This run uses the IHP SG13G2 PDK with a modified .lib file. The gates' delay, capacitance and power values were changed, so the results differ from those of the original IHP SG13G2. The other PDK files (.lef, .gds, wire RC) are unchanged.

**config.mk**
```make
export PLATFORM = ihp-sg13g2
export DESIGN_NAME = x2050_ifetch_seq
export DESIGN_NICKNAME = d
export VERILOG_FILES = /design/src/rtl/x2050_pkg.sv /design/src/rtl/x2050_ins_align.sv /design/src/rtl/x2050_ifetch_seq.sv
export SDC_FILE = /design/constraint.sdc
export NUM_CORES = 1
export LEC_CHECK = 0
export ABC_AREA = 1
export BUFFER_PORTS_ARGS = -buffer_cell sg13g2_buf_2
export CAP_MARGIN = 10
export CORE_MARGIN = 25
export CORE_UTILIZATION = 40
export CTS_CLUSTER_SIZE = 7
export DETAILED_ROUTE_END_ITERATION = 10
export GPL_TIMING_DRIVEN = 0
export HOLD_SLACK_MARGIN = 0.12
export LIB_FILES = /design/modified/sg13g2_stdcell_typ_1p20V_25C.lib
export SYNTH_ARGS = -nofsm -noshare
export SYNTH_HDL_FRONTEND = slang
export SYNTH_SLANG_ARGS = --single-unit
```
**constraint.sdc**
```tcl
create_clock -name i_clk -period 5.6 [get_ports i_clk]
set_clock_uncertainty 0.2 [all_clocks]
set_input_delay 1.12 -clock i_clk [delete_from_list [all_inputs] [get_ports i_clk]]
set_output_delay 1.12 -clock i_clk [all_outputs]
set_load 0.02 [all_outputs]
```
**src/rtl/x2050_pkg.sv**
```systemverilog
// Shared types and constants for the 2050 instruction-fetch sequencer.
package x2050_pkg;

  typedef enum logic [2:0] {
    StIdle,
    StCheck,
    StReq0,
    StReq1,
    StPresent,
    StFault,
    StDrain
  } fetch_state_e;

  localparam logic [3:0] INT_ADDRESSING    = 4'h5;
  localparam logic [3:0] INT_SPECIFICATION = 4'h6;

  // Instruction length in halfwords from opcode bits [7:6]: RR=1, RX/RS=2, SS=3.
  function automatic logic [1:0] ilen(input logic [1:0] op_hi);
    logic [1:0] n;
    unique case (op_hi)
      2'b00:   n = 2'd1;
      2'b11:   n = 2'd3;
      default: n = 2'd2;
    endcase
    return n;
  endfunction

endpackage

```
**src/rtl/x2050_ins_align.sv**
```systemverilog
// Extracts a left-justified instruction from up to two storage words.
module x2050_ins_align (
  input  logic [31:0] i_word0,
  input  logic [31:0] i_word1,
  input  logic        i_iar1,
  input  logic [1:0]  i_ilc,
  output logic [47:0] o_ins
);

  logic [63:0] w_stream;
  logic [47:0] w_mask;

  // Byte stream starting at the instruction, then keep only ILC halfwords.
  always_comb begin
    w_stream = i_iar1 ? {i_word0[15:0], i_word1, 16'h0000} : {i_word0, i_word1};
    unique case (i_ilc)
      2'd1:    w_mask = 48'hFFFF_0000_0000;
      2'd2:    w_mask = 48'hFFFF_FFFF_0000;
      2'd3:    w_mask = 48'hFFFF_FFFF_FFFF;
      default: w_mask = 48'h0;
    endcase
    o_ins = w_stream[63:16] & w_mask;
  end

endmodule

```
**src/rtl/x2050_ifetch_seq.sv**
```systemverilog
// Instruction-fetch sequencer: owns IAR, fetches one or two storage words per instruction,
// presents the aligned instruction with its ILC, and latches program-check faults.
module x2050_ifetch_seq
  import x2050_pkg::*;
#(
  parameter logic [23:0] STORE_SIZE = 24'h040000
) (
  input  logic        i_clk,
  input  logic        i_reset,
  input  logic        i_branch,
  input  logic [23:0] i_branch_iar,
  input  logic        i_hold,
  output logic        o_mem_req,
  output logic [23:0] o_mem_addr,
  input  logic        i_mem_ack,
  input  logic [31:0] i_mem_data,
  output logic        o_ins_valid,
  input  logic        i_ins_ready,
  output logic [47:0] o_ins,
  output logic [1:0]  o_ilc,
  output logic [23:0] o_iar,
  output logic [31:0] o_t_reg,
  output logic        o_invalid_address,
  output logic        o_refetch,
  output logic        o_pgm_int,
  output logic [3:0]  o_int_code
);

  fetch_state_e r_state, w_state_d;
  logic [23:0]  r_iar, w_iar_d;
  logic [23:0]  r_mem_addr, w_mem_addr_d;
  logic [31:0]  r_t_reg, w_t_reg_d;
  logic [31:0]  r_word0, w_word0_d;
  logic [31:0]  r_word1, w_word1_d;
  logic [1:0]   r_ilc, w_ilc_d;
  logic         r_refetch, w_refetch_d;
  logic         r_inv, w_inv_d;
  logic [3:0]   r_int_code, w_int_code_d;

  logic         w_req_active;
  logic [23:0]  w_word_addr;
  logic [23:0]  w_next_addr;
  logic [1:0]   w_len;
  logic         w_need2;
  logic [47:0]  w_ins;

  assign w_req_active = (r_state == StReq0) || (r_state == StReq1) || (r_state == StDrain);
  assign w_word_addr  = {r_iar[23:2], 2'b00};
  assign w_next_addr  = r_mem_addr + 24'd4;
  assign w_len        = ilen(r_iar[1] ? i_mem_data[15:14] : i_mem_data[31:30]);
  // Second word needed when the instruction outruns the bytes left in the first word.
  assign w_need2      = (w_len == 2'd3) || (r_iar[1] && (w_len != 2'd1));

  x2050_ins_align u_align (
    .i_word0 (r_word0),
    .i_word1 (r_word1),
    .i_iar1  (r_iar[1]),
    .i_ilc   (r_ilc),
    .o_ins   (w_ins)
  );

  // Next-state and datapath update; branch overrides whatever the state decided.
  always_comb begin
    w_state_d    = r_state;
    w_iar_d      = r_iar;
    w_mem_addr_d = r_mem_addr;
    w_t_reg_d    = r_t_reg;
    w_word0_d    = r_word0;
    w_word1_d    = r_word1;
    w_ilc_d      = r_ilc;
    w_refetch_d  = 1'b0;
    w_inv_d      = r_inv;
    w_int_code_d = r_int_code;

    unique case (r_state)
      StIdle: begin
        if (!i_hold) w_state_d = StCheck;
      end
      StCheck: begin
        if (r_iar[0]) begin
          w_state_d    = StFault;
          w_int_code_d = INT_SPECIFICATION;
        end else if (w_word_addr >= STORE_SIZE) begin
          w_state_d    = StFault;
          w_int_code_d = INT_ADDRESSING;
          w_inv_d      = 1'b1;
        end else begin
          w_mem_addr_d = w_word_addr;
          w_state_d    = StReq0;
        end
      end
      StReq0: begin
        if (i_mem_ack) begin
          w_t_reg_d = i_mem_data;
          w_word0_d = i_mem_data;
          w_word1_d = 32'h0;
          w_ilc_d   = w_len;
          if (!w_need2) begin
            w_state_d = StPresent;
          end else if (w_next_addr >= STORE_SIZE) begin
            w_state_d    = StFault;
            w_int_code_d = INT_ADDRESSING;
            w_inv_d      = 1'b1;
          end else begin
            w_mem_addr_d = w_next_addr;
            w_refetch_d  = 1'b1;
            w_state_d    = StReq1;
          end
        end
      end
      StReq1: begin
        if (i_mem_ack) begin
          w_t_reg_d = i_mem_data;
          w_word1_d = i_mem_data;
          w_state_d = StPresent;
        end
      end
      StPresent: begin
        if (i_ins_ready) begin
          w_iar_d   = r_iar + {21'b0, r_ilc, 1'b0};
          w_state_d = StIdle;
        end
      end
      StFault: ;
      StDrain: begin
        if (i_mem_ack) w_state_d = StIdle;
      end
      default: w_state_d = StIdle;
    endcase

    if (i_branch) begin
      w_iar_d      = i_branch_iar;
      w_t_reg_d    = r_t_reg;
      w_refetch_d  = 1'b0;
      w_inv_d      = 1'b0;
      w_int_code_d = 4'h0;
      // An issued request must still see its ack, so wait it out in DRAIN.
      w_state_d    = (w_req_active && !i_mem_ack) ? StDrain : StIdle;
    end
  end

  // State and datapath registers.
  always_ff @(posedge i_clk or posedge i_reset) begin
    if (i_reset) begin
      r_state    <= StIdle;
      r_iar      <= 24'h0;
      r_mem_addr <= 24'h0;
      r_t_reg    <= 32'h0;
      r_word0    <= 32'h0;
      r_word1    <= 32'h0;
      r_ilc      <= 2'd0;
      r_refetch  <= 1'b0;
      r_inv      <= 1'b0;
      r_int_code <= 4'h0;
    end else begin
      r_state    <= w_state_d;
      r_iar      <= w_iar_d;
      r_mem_addr <= w_mem_addr_d;
      r_t_reg    <= w_t_reg_d;
      r_word0    <= w_word0_d;
      r_word1    <= w_word1_d;
      r_ilc      <= w_ilc_d;
      r_refetch  <= w_refetch_d;
      r_inv      <= w_inv_d;
      r_int_code <= w_int_code_d;
    end
  end

  assign o_mem_req         = w_req_active;
  assign o_mem_addr        = r_mem_addr;
  assign o_ins_valid       = (r_state == StPresent);
  assign o_ins             = (r_state == StPresent) ? w_ins : 48'h0;
  assign o_ilc             = (r_state == StPresent) ? r_ilc : 2'd0;
  assign o_iar             = r_iar;
  assign o_t_reg           = r_t_reg;
  assign o_invalid_address = r_inv;
  assign o_refetch         = r_refetch;
  assign o_pgm_int         = (r_state == StFault);
  assign o_int_code        = (r_state == StFault) ? r_int_code : 4'h0;

endmodule

```
**ihp-sg13g2_excerpts/config.mk**
```make
# Some lines of ihp-sg13g2/config.mk
# A value set with ?= is a default, which the design's own settings replace.
export DONT_USE_CELLS += \
sg13g2_lgcp_1 \
sg13g2_sighold \
sg13g2_slgcp_1 \
sg13g2_dfrbp_2
export IO_PLACER_V ?= Metal2
export IO_PLACER_H ?= Metal3
export CORE_MARGIN ?= 17.5
export PLACE_DENSITY ?= 0.65
export MIN_ROUTING_LAYER    ?= Metal2
export MAX_ROUTING_LAYER    ?= Metal5
```
**ihp-sg13g2_excerpts/tech.lef**
```lef
# Some lines of ihp-sg13g2/lef/sg13g2_tech.lef
LAYER Metal2
  TYPE ROUTING ;
  DIRECTION VERTICAL ;
  PITCH 0.48 ;
  WIDTH 0.20 ;
END Metal2
LAYER Metal3
  TYPE ROUTING ;
  DIRECTION HORIZONTAL ;
  PITCH 0.42 ;
  WIDTH 0.20 ;
END Metal3
LAYER Metal4
  TYPE ROUTING ;
  DIRECTION VERTICAL ;
  PITCH 0.48 ;
  WIDTH 0.20 ;
END Metal4
LAYER Metal5
  TYPE ROUTING ;
  DIRECTION HORIZONTAL ;
  PITCH 0.42 ;
  WIDTH 0.20 ;
END Metal5
# Some lines of ihp-sg13g2/lef/sg13g2_stdcell.lef
SITE CoreSite
  CLASS CORE ;
  SIZE 0.48 BY 3.78 ;
END CoreSite
```
**ihp-sg13g2_excerpts/setRC.tcl**
```tcl
# Some lines of ihp-sg13g2/setRC.tcl
# kohm/um and pF/um, for estimates until the routed wires are extracted.
set_layer_rc -layer Metal2 -resistance 2.53519E-03 -capacitance 1.69121E-04
set_layer_rc -layer Metal3 -resistance 1.54329E-03 -capacitance 1.82832E-04
set_layer_rc -layer Metal4 -resistance 6.31424E-04 -capacitance 1.66454E-04
set_layer_rc -layer Metal5 -resistance 6.84051E-04 -capacitance 8.57431E-05
set_wire_rc -signal -resistance 2.07259E-03 -capacitance 1.73072E-04
set_wire_rc -clock -resistance 2.48603E-03 -capacitance 1.44812E-04
```
**ihp-sg13g2_excerpts/modified/cells.lib**
```liberty
/* modified .lib (not the original values) */
/* Excerpt of the modified library that the flow read. Cells: for some kinds of gate, the type with
   the most total area after synthesis of the first run. Some cells of the worst setup path after
   synthesis of the first run are included. Some of that path's arcs have their delay table, with
   only the index points near the path's slews and loads. The other tables are samples, cut to their
   first index points. Everything else is left out. */
/* /design/modified/sg13g2_stdcell_typ_1p20V_25C.lib (modified) */
library (sg13g2_stdcell_typ_1p20V_25C) {
  delay_model : table_lookup;
  capacitive_load_unit (1,pf);
  leakage_power_unit : "1pW";
  time_unit : "1ns";
  voltage_unit : "1V";
  nom_voltage : 1.2;
  power_lut_template (POWER_7x7ds1) {
    variable_1 : input_transition_time;
    variable_2 : total_output_net_capacitance;
  }
  lu_table_template (TIMING_DELAY_7x7ds1) {
    variable_1 : input_net_transition;
    variable_2 : total_output_net_capacitance;
  }
  power_lut_template (passive_POWER_7x1ds1) {
    variable_1 : input_transition_time;
  }
  cell (sg13g2_a21oi_1) {
    area : 9.072;
    cell_leakage_power : 67.5414;
    pin (Y) {
      direction : "output";
      function : "!((A1*A2)+B1)";
      timing () {
        related_pin : "A1";
        timing_sense : negative_unate;
        timing_type : combinational;
        cell_rise (TIMING_DELAY_7x7ds1) {
          index_1 ("0.0186, 0.0966, 0.174");
          index_2 ("0.001, 0.0234");
          values ( \
            "0.03659, 0.139388", \
            "0.0566653, 0.164706", \
            "0.0676545, 0.185993" \
          );
        }
      }
    }
    pin (A1) {
      direction : "input";
      capacitance : 0.0039181;
    }
    pin (A2) {
      direction : "input";
      capacitance : 0.00396434;
    }
    pin (B1) {
      direction : "input";
      capacitance : 0.00374178;
    }
  }
  cell (sg13g2_and2_1) {
    area : 9.072;
    cell_leakage_power : 46.7874;
    pin (X) {
      direction : "output";
      function : "(A*B)";
      timing () {
        related_pin : "A";
        timing_sense : positive_unate;
        timing_type : combinational;
        cell_rise (TIMING_DELAY_7x7ds1) {
          index_1 ("0.0186, 0.0966");
          index_2 ("0.001, 0.0234, 0.039");
          values ( \
            "0.053701, 0.109416, 0.144816", \
            "0.0797746, 0.136278, 0.171616" \
          );
        }
      }
    }
    pin (A) {
      direction : "input";
      capacitance : 0.00266969;
    }
    pin (B) {
      direction : "input";
      capacitance : 0.00266293;
    }
  }
  cell (sg13g2_buf_1) {
    area : 7.2576;
    cell_leakage_power : 50.7458;
    pin (X) {
      direction : "output";
      function : "A";
      timing () {
        related_pin : "A";
        timing_sense : positive_unate;
        timing_type : combinational;
        cell_rise (TIMING_DELAY_7x7ds1) {
          index_1 ("0.0186, 0.0966");
          index_2 ("0.001, 0.0234, 0.039, 0.0648");
          values ( \
            "0.0457248, 0.10609, 0.14618, 0.212353", \
            "0.0763364, 0.13729, 0.177445, 0.243515" \
          );
        }
        cell_fall (TIMING_DELAY_7x7ds1) {
          index_1 ("0.0186, 0.0966");
          index_2 ("0.0234, 0.039, 0.0648");
          values ( \
            "0.0992597, 0.131352, 0.184155", \
            "0.130765, 0.162918, 0.215763" \
          );
        }
      }
    }
    pin (A) {
      direction : "input";
      capacitance : 0.00226339;
    }
  }
  cell (sg13g2_dfrbpq_1) {
    area : 48.9888;
    cell_leakage_power : 275.679;
    pin (Q) {
      direction : "output";
      function : "IQ";
      timing () {
        related_pin : "CLK";
        timing_sense : non_unate;
        timing_type : rising_edge;
        cell_fall (TIMING_DELAY_7x7ds1) {
          index_1 ("0.0186, 0.0966, 0.174");
          index_2 ("0.001, 0.0234");
          values ( \
            "0.141942, 0.192389", \
            "0.176542, 0.227105", \
            "0.199803, 0.250338" \
          );
        }
      }
    }
    pin (CLK) {
      direction : "input";
      capacitance : 0.00360058;
      internal_power () {
        rise_power (passive_POWER_7x1ds1) {
          index_1 ("0.0186, 0.0966");
          values ( \
            "0.0174539, 0.0168436" \
          );
        }
      }
    }
    pin (D) {
      direction : "input";
      capacitance : 0.00184551;
    }
    pin (RESET_B) {
      direction : "input";
      capacitance : 0.00661266;
    }
    ff (IQ,IQN) {
      clear : "RESET_B'";
      clocked_on : "CLK";
      next_state : "D";
    }
  }
  cell (sg13g2_inv_1) {
    area : 5.4432;
    cell_leakage_power : 32.1316;
    pin (Y) {
      direction : "output";
      function : "!(A)";
      timing () {
        related_pin : "A";
        timing_sense : negative_unate;
        timing_type : combinational;
        cell_rise (TIMING_DELAY_7x7ds1) {
          index_1 ("0.0186, 0.0966");
          index_2 ("0.001, 0.0234, 0.039");
          values ( \
            "0.0148066, 0.0611258, 0.0922586", \
            "0.02868, 0.0917129, 0.124086" \
          );
        }
      }
    }
    pin (A) {
      direction : "input";
      capacitance : 0.00378503;
    }
  }
  cell (sg13g2_mux2_1) {
    area : 18.144;
    cell_leakage_power : 110.853;
    pin (X) {
      direction : "output";
      function : "(!S*A0)+(S*A1)";
      timing () {
        related_pin : "A0";
        timing_sense : positive_unate;
        timing_type : combinational;
        cell_rise (TIMING_DELAY_7x7ds1) {
          index_1 ("0.0186, 0.0966");
          index_2 ("0.001, 0.0234");
          values ( \
            "0.0598771, 0.1134", \
            "0.0867929, 0.140568" \
          );
        }
      }
    }
    pin (A0) {
      direction : "input";
      capacitance : 0.00305861;
    }
    pin (A1) {
      direction : "input";
      capacitance : 0.00317307;
    }
    pin (S) {
      direction : "input";
      capacitance : 0.00555534;
    }
  }
  cell (sg13g2_nand2_1) {
    area : 7.2576;
    cell_leakage_power : 37.373;
    pin (Y) {
      direction : "output";
      function : "!(A*B)";
      timing () {
        related_pin : "A";
        timing_sense : negative_unate;
        timing_type : combinational;
        cell_fall (TIMING_DELAY_7x7ds1) {
          index_1 ("0.0186, 0.0966, 0.174");
          index_2 ("0.001, 0.0234");
          values ( \
            "0.0265314, 0.109245", \
            "0.0465795, 0.145727", \
            "0.05788, 0.177054" \
          );
        }
      }
      internal_power () {
        related_pin : "B";
        rise_power (POWER_7x7ds1) {
          index_1 ("0.0186, 0.0966");
          index_2 ("0.001, 0.0234, 0.039");
          values ( \
            "0.0033184, 0.00356939, 0.0035274", \
            "0.00305888, 0.00333781, 0.00334665" \
          );
        }
      }
    }
    pin (A) {
      direction : "input";
      capacitance : 0.00346312;
    }
    pin (B) {
      direction : "input";
      capacitance : 0.00357374;
    }
  }
  cell (sg13g2_nand3_1) {
    area : 9.072;
    pin (Y) {
      direction : "output";
      function : "!(A*B*C)";
      timing () {
        related_pin : "B";
        timing_sense : negative_unate;
        timing_type : combinational;
        cell_fall (TIMING_DELAY_7x7ds1) {
          index_1 ("0.0186, 0.0966");
          index_2 ("0.001, 0.0234");
          values ( \
            "0.046917, 0.166006", \
            "0.0697848, 0.196297" \
          );
        }
      }
    }
    pin (A) {
      direction : "input";
      capacitance : 0.00345572;
    }
    pin (B) {
      direction : "input";
      capacitance : 0.00361139;
    }
    pin (C) {
      direction : "input";
      capacitance : 0.003575;
    }
  }
  cell (sg13g2_nor2_1) {
    area : 7.2576;
    cell_leakage_power : 48.0956;
    pin (Y) {
      direction : "output";
      function : "!(A+B)";
      timing () {
        related_pin : "A";
        timing_sense : negative_unate;
        timing_type : combinational;
        cell_rise (TIMING_DELAY_7x7ds1) {
          index_1 ("0.0186, 0.0966");
          index_2 ("0.001, 0.0234, 0.039");
          values ( \
            "0.0520154, 0.214417, 0.325743", \
            "0.0813571, 0.25301, 0.36471" \
          );
        }
      }
    }
    pin (A) {
      direction : "input";
      capacitance : 0.00370963;
    }
    pin (B) {
      direction : "input";
      capacitance : 0.00356125;
    }
  }
  cell (sg13g2_o21ai_1) {
    area : 9.072;
    cell_leakage_power : 46.8568;
    pin (Y) {
      direction : "output";
      function : "!((A1+A2)*B1)";
      timing () {
        related_pin : "A1";
        timing_sense : negative_unate;
        timing_type : combinational;
        cell_rise (TIMING_DELAY_7x7ds1) {
          index_1 ("0.0186, 0.0966");
          index_2 ("0.001, 0.0234");
          values ( \
            "0.0507995, 0.169957", \
            "0.0724647, 0.194584" \
          );
        }
      }
      internal_power () {
        related_pin : "B1";
        rise_power (POWER_7x7ds1) {
          index_1 ("0.0186, 0.0966");
          index_2 ("0.001, 0.0234");
          values ( \
            "0.00291718, 0.00380181", \
            "0.002653, 0.00339524" \
          );
        }
      }
    }
    pin (A1) {
      direction : "input";
      capacitance : 0.00472017;
    }
    pin (A2) {
      direction : "input";
      capacitance : 0.00467684;
    }
    pin (B1) {
      direction : "input";
      capacitance : 0.00449348;
    }
  }
  cell (sg13g2_or2_1) {
    area : 9.072;
    cell_leakage_power : 43.6601;
    pin (X) {
      direction : "output";
      function : "(A+B)";
      timing () {
        related_pin : "A";
        timing_sense : positive_unate;
        timing_type : combinational;
        cell_rise (TIMING_DELAY_7x7ds1) {
          index_1 ("0.0186, 0.0966");
          index_2 ("0.001, 0.0234, 0.039");
          values ( \
            "0.0417114, 0.0905323, 0.122673", \
            "0.0692125, 0.118421, 0.1506" \
          );
        }
      }
    }
    pin (A) {
      direction : "input";
      capacitance : 0.00323406;
    }
    pin (B) {
      direction : "input";
      capacitance : 0.00300923;
    }
  }
  cell (sg13g2_tielo) {
    area : 7.2576;
    cell_leakage_power : 27.1886;
    pin (L_LO) {
      direction : "output";
      function : "0";
    }
  }
  cell (sg13g2_xor2_1) {
    area : 14.5152;
    cell_leakage_power : 131.22;
    pin (X) {
      direction : "output";
      function : "(A^B)";
      timing () {
        related_pin : "A";
        timing_sense : non_unate;
        timing_type : combinational;
        cell_rise (TIMING_DELAY_7x7ds1) {
          index_1 ("0.0186, 0.0966");
          index_2 ("0.001, 0.0234");
          values ( \
            "0.0769313, 0.249774", \
            "0.114415, 0.293135" \
          );
        }
      }
    }
    pin (A) {
      direction : "input";
      capacitance : 0.00580272;
    }
    pin (B) {
      direction : "input";
      capacitance : 0.00518697;
    }
  }
}
```
Results with the modified .lib:
Cells and area after synthesis of the first run, for the excerpt's cell types
instances and area
  cell type         number  total area (um^2)
  dfrbpq_1          152     7446.3
  nand2_1           253     1836.2
  o21ai_1           193     1750.9
  inv_1             222     1208.4
  nand3_1           52      471.7
  buf_1             56      406.4
  a21oi_1           44      399.2
  mux2_1            16      290.3
  nor2_1            23      166.9
  xor2_1            8       116.1
  and2_1            5       45.4
  or2_1             2       18.1
  tielo             1       7.3
  other types (20)  81      914.0
  all cells         1108    15077.2

Slew, load and delay along the worst setup path after synthesis of the first run
Ideal clock, no wire load.

start of the path
  path type = register to output
  clock arrival at the launching flip-flop = 0.0000 ns

arc by arc
  cell type  timing arc  edges         slew at the input (ns)  fanout  output load (pF)  cell delay (ns)
  dfrbpq_1   CLK -> Q    rise -> fall  0.0000                  1       0.0022            0.1365
  buf_1      A -> X      fall -> fall  0.0166                  8       0.0299            0.1119
  inv_1      A -> Y      fall -> rise  0.0913                  7       0.0221            0.0860
  nand3_1    B -> Y      rise -> fall  0.0754                  1       0.0037            0.0787
  inv_1      A -> Y      fall -> rise  0.0562                  5       0.0343            0.0981
  nand2_1    A -> Y      rise -> fall  0.1062                  2       0.0072            0.0759
  inv_1      A -> Y      fall -> rise  0.0588                  9       0.0304            0.0911
  nand2_1    A -> Y      rise -> fall  0.0955                  1       0.0037            0.0583
  inv_1      A -> Y      fall -> rise  0.0420                  7       0.0234            0.0702
  buf_1      A -> X      rise -> rise  0.0746                  10      0.0351            0.1586
  nand2_1    A -> Y      rise -> fall  0.1390                  1       0.0037            0.0661
  inv_1      A -> Y      fall -> rise  0.0484                  1       0.0200            0.0648

at the end point
  data arrival time = 1.0963 ns
  data required time = 4.2800 ns
  path slack = 3.1837 ns

Results with the modified .lib:
==> flow_summary.yaml, run 1 <==
outcome:
  run_status: "complete, but fails checks"
  violations: "max-fanout violations"
global_routing:
  grt_antenna_before_repair: 0
  grt_max_degree: 17
  grt-ovfl-total: 0
  track_usage_pct: 10.22
  grt_pass1_wl_um: 67830
  first_global_vias: 9262
routing:
  drc_errors: 0
  drtPass1Iterations: 5
  metal4_length_um: 2123
  metal3_length_um: 21440
  drtIter0Drc: 645
  wire_per_inst_um: 29.88
  routed_wl_um: 46310
  vias_per_cell: 5.806
  wl_metal2_um: 22700
  ant_nets: 0
  top_layer_used: "Metal5"
  num_vias: 8999
die:
  start_util_pct: 41.24
  die_x_um: 244.2
  coreArea_sq_mm: 0.03656
  io_pins: 201
  die_height_um: 244.2
  die_area_sq_mm: 0.05961
  rows: 50
  well_tap_count: 0
clock_tree:
  clk_latency_ns: 0.34
  htreeDepth: 5
  clockBufferDepth: 3
  clk_transition_reported_paths_ns: 0.03
  clock_sinks: 152
  cts_tree: "built"
  cts_resized: 0
  cts_root_buf: "buf_8"
  numCtsBuffers: 49
worst_hold_path:
  min_path_cells: 2
  hold_class: "register to register"
power:
  p_comb_share_pct: 31.9
  p_leak_nw: 533.0
  clockPowerShare_pct: 22.5
  swShare_pct: 22.76
  ir_drop_v: 0.005651
  p_seq_share_pct: 45.6
  p_int_mw: 5.975
  p_switching_mw: 1.761
  powerDensity_mw_per_mm2: 371.2
placement:
  place_congestion: 0.5613
  placedCellCount: 1383
  port_buffers: 196
  dp_hpwl_um: 35890
logic_synthesis:
  netlist_area_sq_mm: 0.01508
  avgSynthCellArea_sq_um: 13.61
  ys_seq_area_share_pct: 49.39
  synthTopCellsByArea: "dfrbpq_1 49%, nand2_1 12%, o21ai_1 12%, inv_1 8.0%, nand3_1 3.1%"
  synth-seq-cells: 152
  synth_common_cells: "253 x nand2_1, 222 x inv_1, 193 x o21ai_1, 152 x dfrbpq_1, 56 x buf_1"
  yosys.area.top_type_share_pct: 49.39
  yosysWarnings: 1
  synthCells: 1108
  yosysTopAreaCell: "dfrbpq_1"
  synth.most_common_cell: "nand2_1"
  synth_cell_type_count: 33
  synth_flop_cell: "dfrbpq_1"
sta:
  drv_fanout: 1
  min_period_ns: 3.470
  rsz0062_at_grt: "no"
  max_freq_ghz: 0.2882
  setup_violations: 0
  drv_slew: 0
  worst_pin_slew_ns: 0.3105
  hold_viol_final: 0
  fin_crit_sh_pct: 61.97
  tns_ns: 0
  max_slew_margin_pct: 87.62
critical_path:
  slowest_stage: "buf_1"
  timing.critical_path.to_type: "primary output"
  worstSetupPathType: "register to primary output"
  path_cells: "buf_1 -> inv_1 -> nand3_1 -> inv_1 -> nand2_1 -> inv_1 -> buf_1 -> nand2_1 -> inv_1 -> buf_1 -> buf_1 -> nand2_1 -> inv_1 -> buf_2"
  cp_common_cell: "inv_1"
  reg2reg_depth: 24
  arrival_ns: 2.15
  required_ns: 4.28
  cp_max_fo: 8
  slowest_delay_ns: 0.23
  cp-start-kind: "register"
layout:
  finalNonFillerCells: 1550
  fillers: 2046
  finalNetCount: 1606
  final_layout_size_suffix_gt1_share_pct: 17.68
  antennaDiodeCount: 0
  syn_to_final_growth_pct: 38.25
job:
  maxCapViolations: 0
## path summary, 6_finish.rpt
path                                      startpoint                        end  slack, ns
hold / removal               r_word1[16]$_DFFE_PP0P_    r_word1[16]$_DFFE_PP0P_       0.12
min in group asynchronous                    i_reset  o_mem_addr[6]$_DFFE_PP0P_       1.04
setup / recovery              r_state[0]$_DFFE_PP0P_                  o_ins[11]       2.13
setup reg to reg           o_mem_addr[4]$_DFFE_PP0P_  o_mem_addr[2]$_DFFE_PP0P_       2.68
hold reg to reg              r_word1[16]$_DFFE_PP0P_    r_word1[16]$_DFFE_PP0P_       0.12
max in group asynchronous                    i_reset    o_t_reg[27]$_DFFE_PP0P_       3.32
## power by group through the flow
stage | Combinational, mW | Sequential, mW | Clock, mW
after detailed placement | 1.83 | 3.57 | 0
after global routing | 2.63 | 3.56 | 1.80
after global placement | 1.74 | 3.59 | 0
after CTS | 2.45 | 3.51 | 1.74
final | 2.47 | 3.53 | 1.74
after floorplan | 1.06 | 3.65 | 0
## final cells by class
cell class	instances	area (sq um)	area share, %
sequential	152	7446	35.72
multi-input combinational	665	5850	28.06
timing repair buffer	383	4133	19.83
clock buffer	57	1620	7.773
inverter	227	1248	5.988
buffer	63	526.2	2.524
tie	3	21.77	0.1044
## metal layers
metal	up-vias	global-route usage (%)
Metal4	10	0.4327
Metal5	-	0
Metal2	4191	24.14
Metal3	289	17.07
Metal1	4509	-
## repair_timing
action,in CTS,in global routing
endpoints found under the hold margin,110,0
setup buffers,0,0
hold buffers,110,0
## stage by stage
| stage | power (mW) | utilization, % | setup slack, ns | hold slack (ns) | cell area [sq um] |
|---|---|---|---|---|---|
| global route | 7.996 | 57.02 | 1.935 | 0.1364 | 20850 |
| global placement | 5.333 | 46.14 | 0.7301 | 0.05306 | 16870 |
| CTS | 7.703 | 57.02 | 2.128 | 0.1221 | 20850 |
| floorplan | 4.720 | - | 1.698 | 0.04707 | 15090 |
| detailed placement | 5.405 | 47.67 | 2.500 | 0.05525 | 17430 |
| finish | 7.737 | 57.02 | 2.130 | 0.1172 | 20850 |
## worst max-delay path: cells and delay by family, from the launching register on
family | cells | cell delay, ns
simple gates | 4 | 0.40
buf+inv | 10 | 1.27
flops | 1 | 0.15
## cells by family (layout without fill, tap and decap cells)
logic type / after synthesis / after routing / share of synthesized area (%)
compound gates: 256 / 256 / 15.75
xor+xnor: 10 / 10 / 0.9627
buf+inv: 290 / 730 / 11.77
flops: 152 / 152 / 49.39
mux: 16 / 16 / 1.925
other cells: 1 / 3 / 0.04814
simple gates: 383 / 383 / 20.16
## cells in the final DEF, fill, tap and decap left out, types with 3 or more instances in the layout
cell,netlist,layout
mux2_1,16,16
buf_2,4,200
inv_1,222,222
buf_1,56,133
nand3_1,52,52
nand2b_1,14,14
buf_4,1,9
dlygate4sd3_1,0,110
o21ai_1,193,193
buf_8,1,34
a21oi_1,44,44
inv_2,4,4
xor2_1,8,8
nand2_2,6,6
nand3b_1,3,3
a22oi_1,12,12
nand4_1,19,19
nor2_1,23,23
and2_1,5,5
nand2_1,253,253
a21o_1,4,4
dfrbpq_1,152,152
tielo,1,3
buf_16,1,17
Note: power is estimated with default switching activity, not from simulation.
==> inputs of run 2 (changes only) <==
==> constraint.sdc (replaced) <==
create_clock -name i_clk -period 3.1 [get_ports i_clk]
set_clock_uncertainty 0.2 [all_clocks]
set_input_delay 0.62 -clock i_clk [delete_from_list [all_inputs] [get_ports i_clk]]
set_output_delay 0.62 -clock i_clk [all_outputs]
set_load 0.02 [all_outputs]
Results with the modified .lib:
==> run 2 against run 1 <==
The run still ends with max-fanout violations unresolved; core utilization fell by 0.14 points; wire length increased by 1.4%; combinational power up 79%; total power rose by 80%; critical path depth unchanged; global-route usage increased by 0.20 points; die area did not move; clock power rose by 81%; sequential power up 81%.
==> flow_summary.yaml, run 2 (synthesis results as in run 1) <==
outcome:
  run_status: "complete, but fails checks"
  violations: "max-fanout violations"
power:
  powerDensity_mw_per_mm2: 671.3
  swShare_pct: 22.88
  p_seq_share_pct: 45.7
  ir_drop_v: 0.01121
  clockPowerShare_pct: 22.6
  power_mw: 13.96
  p_comb_share_pct: 31.7
  p_switching_mw: 3.193
  p_int_mw: 10.77
  p_leak_nw: 532.8
critical_path:
  cp_max_fo: 8
  worstSetupPathType: "register to primary output"
  timing.critical_path.to_type: "primary output"
  path_buf_inv: 10
  crit_family: "buffers and inverters"
  arrival_ns: 2.09
  crit_cells: 14
  cp-start-kind: "register"
  slowest_delay_ns: 0.22
  required_ns: 2.28
  slowest_stage: "buf_1"
  reg2reg_depth: 24
  cp_common_cell: "inv_1"
  path_cells: "buf_1 -> inv_1 -> nand3_1 -> inv_1 -> nand2_1 -> inv_1 -> buf_2 -> nand2_1 -> inv_1 -> buf_1 -> buf_1 -> nand2_1 -> inv_1 -> buf_2"
clock_tree:
  numCtsBuffers: 49
  cts_setup_buffers: 0
  cts_tree: "built"
  clockBufferDepth: 3
  htreeDepth: 5
  clock_sinks: 152
  cts_root_buf: "buf_8"
  clk_latency_ns: 0.34
  clk_transition_reported_paths_ns: 0.02
routing:
  drtPass1Iterations: 5
  wire_per_inst_um: 30.35
  ant_nets: 0
  drtIter0Drc: 682
  num_vias: 9069
  routed_wl_um: 46950
  vias_per_cell: 5.862
  drc_errors: 0
sta:
  setup_violations: 0
  tns_ns: 0
  hold_viol_final: 0
  max_slew_margin_pct: 87.63
  max_freq_ghz: 0.3432
  drv_slew: 0
  whs_ns: 0.1154
  drv_fanout: 1
  worst_pin_slew_ns: 0.3101
  min_period_ns: 2.914
  rsz0062_at_grt: "no"
  fin_crit_sh_pct: 94.00
global_routing:
  grt_antenna_before_repair: 0
  grt_max_degree: 17
  grt-ovfl-total: 0
  track_usage_pct: 10.42
  first_global_vias: 9396
  grt_pass1_wl_um: 69440
layout:
  fillers: 2080
  final_cell_mix: "253 x nand2_1, 221 x inv_1, 203 x buf_2"
  finalNetCount: 1603
  mostFrequentLayoutCell: "nand2_1"
  antennaDiodeCount: 0
  finalCoreUtilization_pct: 56.88
  final_layout_size_suffix_gt1_share_pct: 17.97
  syn_to_final_growth_pct: 37.92
die:
  die_x_um: 244.2
  start_util_pct: 41.24
  rows: 50
  coreArea_sq_mm: 0.03656
  die_area_sq_mm: 0.05961
  well_tap_count: 0
  die_height_um: 244.2
  io_pins: 201
worst_hold_path:
  hold_class: "register to register"
  min_path_cells: 1
placement:
  port_buffers: 196
  dp_hpwl_um: 35920
  place_congestion: 0.5635
job:
  maxCapViolations: 0
[run 2: changes by cell type in the layout (fill, tap and decap cells not counted), sizes merged]
cell	previous run	this run
buf	393	394
dlygate4sd3	110	106
[run 2: power groups by stage]
| stage | Sequential, mW | Clock (mW) | Combinational, mW |
|---|---|---|---|
| 3_3_place_gp | 6.46 | 0 | 3.14 |
| 3_5_place_dp | 6.45 | 0 | 3.31 |
| 6_report | 6.38 | 3.15 | 4.43 |
| 4_1_cts | 6.36 | 3.16 | 4.39 |
| 2_1_floorplan | 6.58 | 0 | 1.92 |
| 5_1_grt | 6.44 | 3.26 | 4.74 |
[run 2: through the flow]
stage          setup slack (ns)  instance area, sq um  instances
2_1_floorplan            0.8703                 15090       1110
3_3_place_gp             0.3167                 16870       1306
5_1_grt                 0.04583                 20790       1547
6_report                 0.1860                 20790       1547
3_5_place_dp             0.2048                 17440       1384
4_1_cts                  0.1496                 20790       1547
[run 2: worst paths after layout]
path / from / endpoint / slack [ns]
worst max-delay path: r_state[0]$_DFFE_PP0P_ / o_ins[11] / 0.19
worst min-delay path: r_ilc[1]$_DFFE_PP0P_ / r_ilc[1]$_DFFE_PP0P_ / 0.12
worst max register to register: o_mem_addr[4]$_DFFE_PP0P_ / o_mem_addr[8]$_DFFE_PP0P_ / 0.29
worst min register to register: r_ilc[1]$_DFFE_PP0P_ / r_ilc[1]$_DFFE_PP0P_ / 0.12
max in group asynchronous: i_reset / r_word1[4]$_DFFE_PP0P_ / 1.40
min in group asynchronous: i_reset / o_mem_addr[7]$_DFFE_PP0P_ / 0.46
[run 2: timing repair]
action                     4_1_cts  5_1_grt
setup endpoints to repair        0       10
gates resized for setup          0        3
hold endpoints to repair       106        0
hold buffers                   106        0
[run 2: layout make-up]
class                           count  area (sq um)  share of cell area (%)
Sequential cell                   152          7446                   35.81
Multi-Input combinational cell    665          5850                   28.13
Timing Repair Buffer              380          4081                   19.62
Clock buffer                       57          1620                   7.792
Inverter                          227          1250                   6.012
Buffer                             63         526.2                   2.530
Tie cell                            3         21.77                  0.1047
[run 2: layer usage]
layer | routed length, um | vias to the layer above | GRT usage [%]
Metal1 | - | 4494 | -
Metal4 | 2449 | 10 | 0.4254
Metal5 | 53 | - | 0
Metal3 | 21640 | 342 | 17.25
Metal2 | 22810 | 4223 | 24.81
==> inputs of run 3 (changes only) <==
--- a/config.mk
+++ b/config.mk
@@ -9,7 +9,7 @@
 export BUFFER_PORTS_ARGS = -buffer_cell sg13g2_buf_2
 export CAP_MARGIN = 10
 export CORE_MARGIN = 25
-export CORE_UTILIZATION = 40
+export CORE_UTILIZATION = 28
 export CTS_CLUSTER_SIZE = 7
 export DETAILED_ROUTE_END_ITERATION = 10
 export GPL_TIMING_DRIVEN = 0
Results with the modified .lib:
==> run 3 against run 2 <==
The flow still finishes with violations (max-fanout violations); flip-flop and latch count stayed put; largest cell class unchanged; combinational power is 3% higher; maximum frequency is 1.3% higher; critical path type unchanged; sequential share of layout area is 0.21 points lower; highest routed layer unchanged.
==> flow_summary.yaml, run 3 (synthesis results as in run 1) <==
outcome:
  run_status: "complete, but fails checks"
  violations: "max-fanout violations"
routing:
  drtPass1Iterations: 4
  wl_metal2_um: 23370
  num_vias: 8952
  vias_per_cell: 5.757
  drtIter0Drc: 508
  metal4_length_um: 2042
  wire_per_inst_um: 31.20
  drc_errors: 0
  ant_nets: 0
  routed_wl_um: 48510
  metal3_length_um: 23020
sta:
  max_freq_ghz: 0.3475
  whs_ns: 0.1252
  fin_ws_ns: 0.2223
  worst_pin_slew_ns: 0.3116
  tns_ns: 0
  drv_slew: 0
  rsz0062_at_grt: "no"
  setup_violations: 0
  max_slew_margin_pct: 87.57
  min_period_ns: 2.878
  drv_fanout: 1
  hold_viol_final: 0
  fin_crit_sh_pct: 92.83
clock_tree:
  cts_tree: "built"
  cts_root_buf: "buf_8"
  clock_sinks: 152
  clk_transition_reported_paths_ns: 0.03
  htreeDepth: 5
  cts_setup_buffers: 0
  clockBufferDepth: 3
  numCtsBuffers: 49
  clk_latency_ns: 0.34
placement:
  post-place-ws_ns: 0.2275
  place_congestion: 0.5787
  dp_hpwl_um: 37610
  port_buffers: 196
  placedCellCount: 1385
layout:
  finalNonFillerCells: 1555
  mostFrequentLayoutCell: "nand2_1"
  final_layout_size_suffix_gt1_share_pct: 17.88
  final_cell_mix: "253 x nand2_1, 221 x inv_1, 203 x buf_2"
  antennaDiodeCount: 0
  syn_to_final_growth_pct: 38.72
  finalNetCount: 1611
die:
  die_area_sq_mm: 0.07956
  die_x_um: 282.1
  rows: 61
  die_height_um: 282.1
  start_util_pct: 28.26
  coreArea_sq_mm: 0.05335
  well_tap_count: 0
  io_pins: 201
global_routing:
  track_usage_pct: 7.855
  grt_pass1_wl_um: 70840
  grt.busiest_layer: "Metal2"
  grt-ovfl-total: 0
  use_metal2_pct: 18.26
  grt_max_degree: 17
  grt_antenna_before_repair: 0
  first_global_vias: 9258
  grtUsagemetal3_pct: 13.37
  use_metal4_pct: 0.2605
critical_path:
  path_cells: "buf_1 -> inv_1 -> nand3_1 -> inv_1 -> nand2_1 -> inv_1 -> buf_1 -> nand2_1 -> inv_1 -> buf_1 -> buf_2 -> nand2_1 -> inv_1 -> buf_2"
  timing.critical_path.to_type: "primary output"
  worstSetupPathType: "register to primary output"
  slowest_stage: "buf_1"
  crit_family: "buffers and inverters"
  path_buf_inv: 10
  required_ns: 2.28
  cp_max_fo: 8
  crit_end: "o_ins[13]"
  crit_cells: 14
  cp_common_cell: "inv_1"
  cp-start-kind: "register"
  rrSetupSlack_ns: 0.32
  reg2reg_depth: 24
  crit_start: "r_state[0]$_DFFE_PP0P_"
  arrival_ns: 2.06
  r2r_start: "o_mem_addr[2]$_DFFE_PP0P_"
  r2r_end: "o_mem_addr[7]$_DFFE_PP0P_"
  slowest_delay_ns: 0.20
power:
  powerDensity_mw_per_mm2: 673.0
  p_leak_nw: 1021
  ir_drop_v: 0.01954
worst_hold_path:
  hold_class: "register to register"
  min-delay-start: "o_mem_addr[14]$_DFFE_PP0P_"
job:
  maxCapViolations: 0
-- run 3: timing repair --
| action | CTS | global route |
|---|---|---|
| endpoints found under the setup margin | 0 | 10 |
| hold buffers | 113 | 0 |
| gates resized for setup | 0 | 3 |
| endpoints found under the hold margin | 113 | 0 |
-- run 3: worst min-delay path by stage --
stage,end,slack (ns),cells past startpoint
after CTS,o_mem_addr[12]$_DFFE_PP0P_,0.12,2
after global routing,o_mem_addr[14]$_DFFE_PP0P_,0.14,2
after floorplan,r_int_code[1]$_DFFE_PP0P_,0.05,2
final,o_mem_addr[14]$_DFFE_PP0P_,0.13,2
after global placement,o_mem_addr[23]$_DFFE_PP0P_,0.05,2
after detailed placement,o_t_reg[23]$_DFFE_PP0P_,0.05,2
-- run 3: worst min-delay path, cell delays in order, from the launching register on --
cell	delay, ns
dfrbpq_1	0.20
nand2_1	0.05
nand2_1	0.04
-- run 3: power by group --
group          total (mW)  switching (mW)  internal, mW
Clock                3.15           0.782          2.37
Combinational        4.55            2.10          2.45
Sequential           6.38           0.354          6.02
Total                14.1            3.23          10.8
-- run 3: layout make-up --
| cell class | count | area [sq um] |
|---|---|---|
| Fill cell | 3382 | 32430 |
| Sequential cell | 152 | 7446 |
| Multi-Input combinational cell | 665 | 5850 |
| Timing Repair Buffer | 388 | 4202 |
| Clock buffer | 57 | 1620 |
| Inverter | 227 | 1250 |
| Buffer | 63 | 526.2 |
| Tie cell | 3 | 21.77 |
-- run 3: metal layers --
| metal | up-vias | share of wire [%] |
|---|---|---|
| Metal3 | 299 | 47 |
| Metal4 | 9 | 4.2 |
| Metal1 | 4515 | - |
| Metal5 | - | 0.17 |
| Metal2 | 4129 | 48 |
-- run 3: metrics by stage --
step	power (mW)	cell area, sq um	utilization, %
6_report	14.08	20920	39.21
5_1_grt	14.54	20920	39.21
4_1_cts	14.01	20910	39.20
3_5_place_dp	9.794	17450	32.70
3_3_place_gp	9.621	16870	31.63
2_1_floorplan	8.502	15090	-
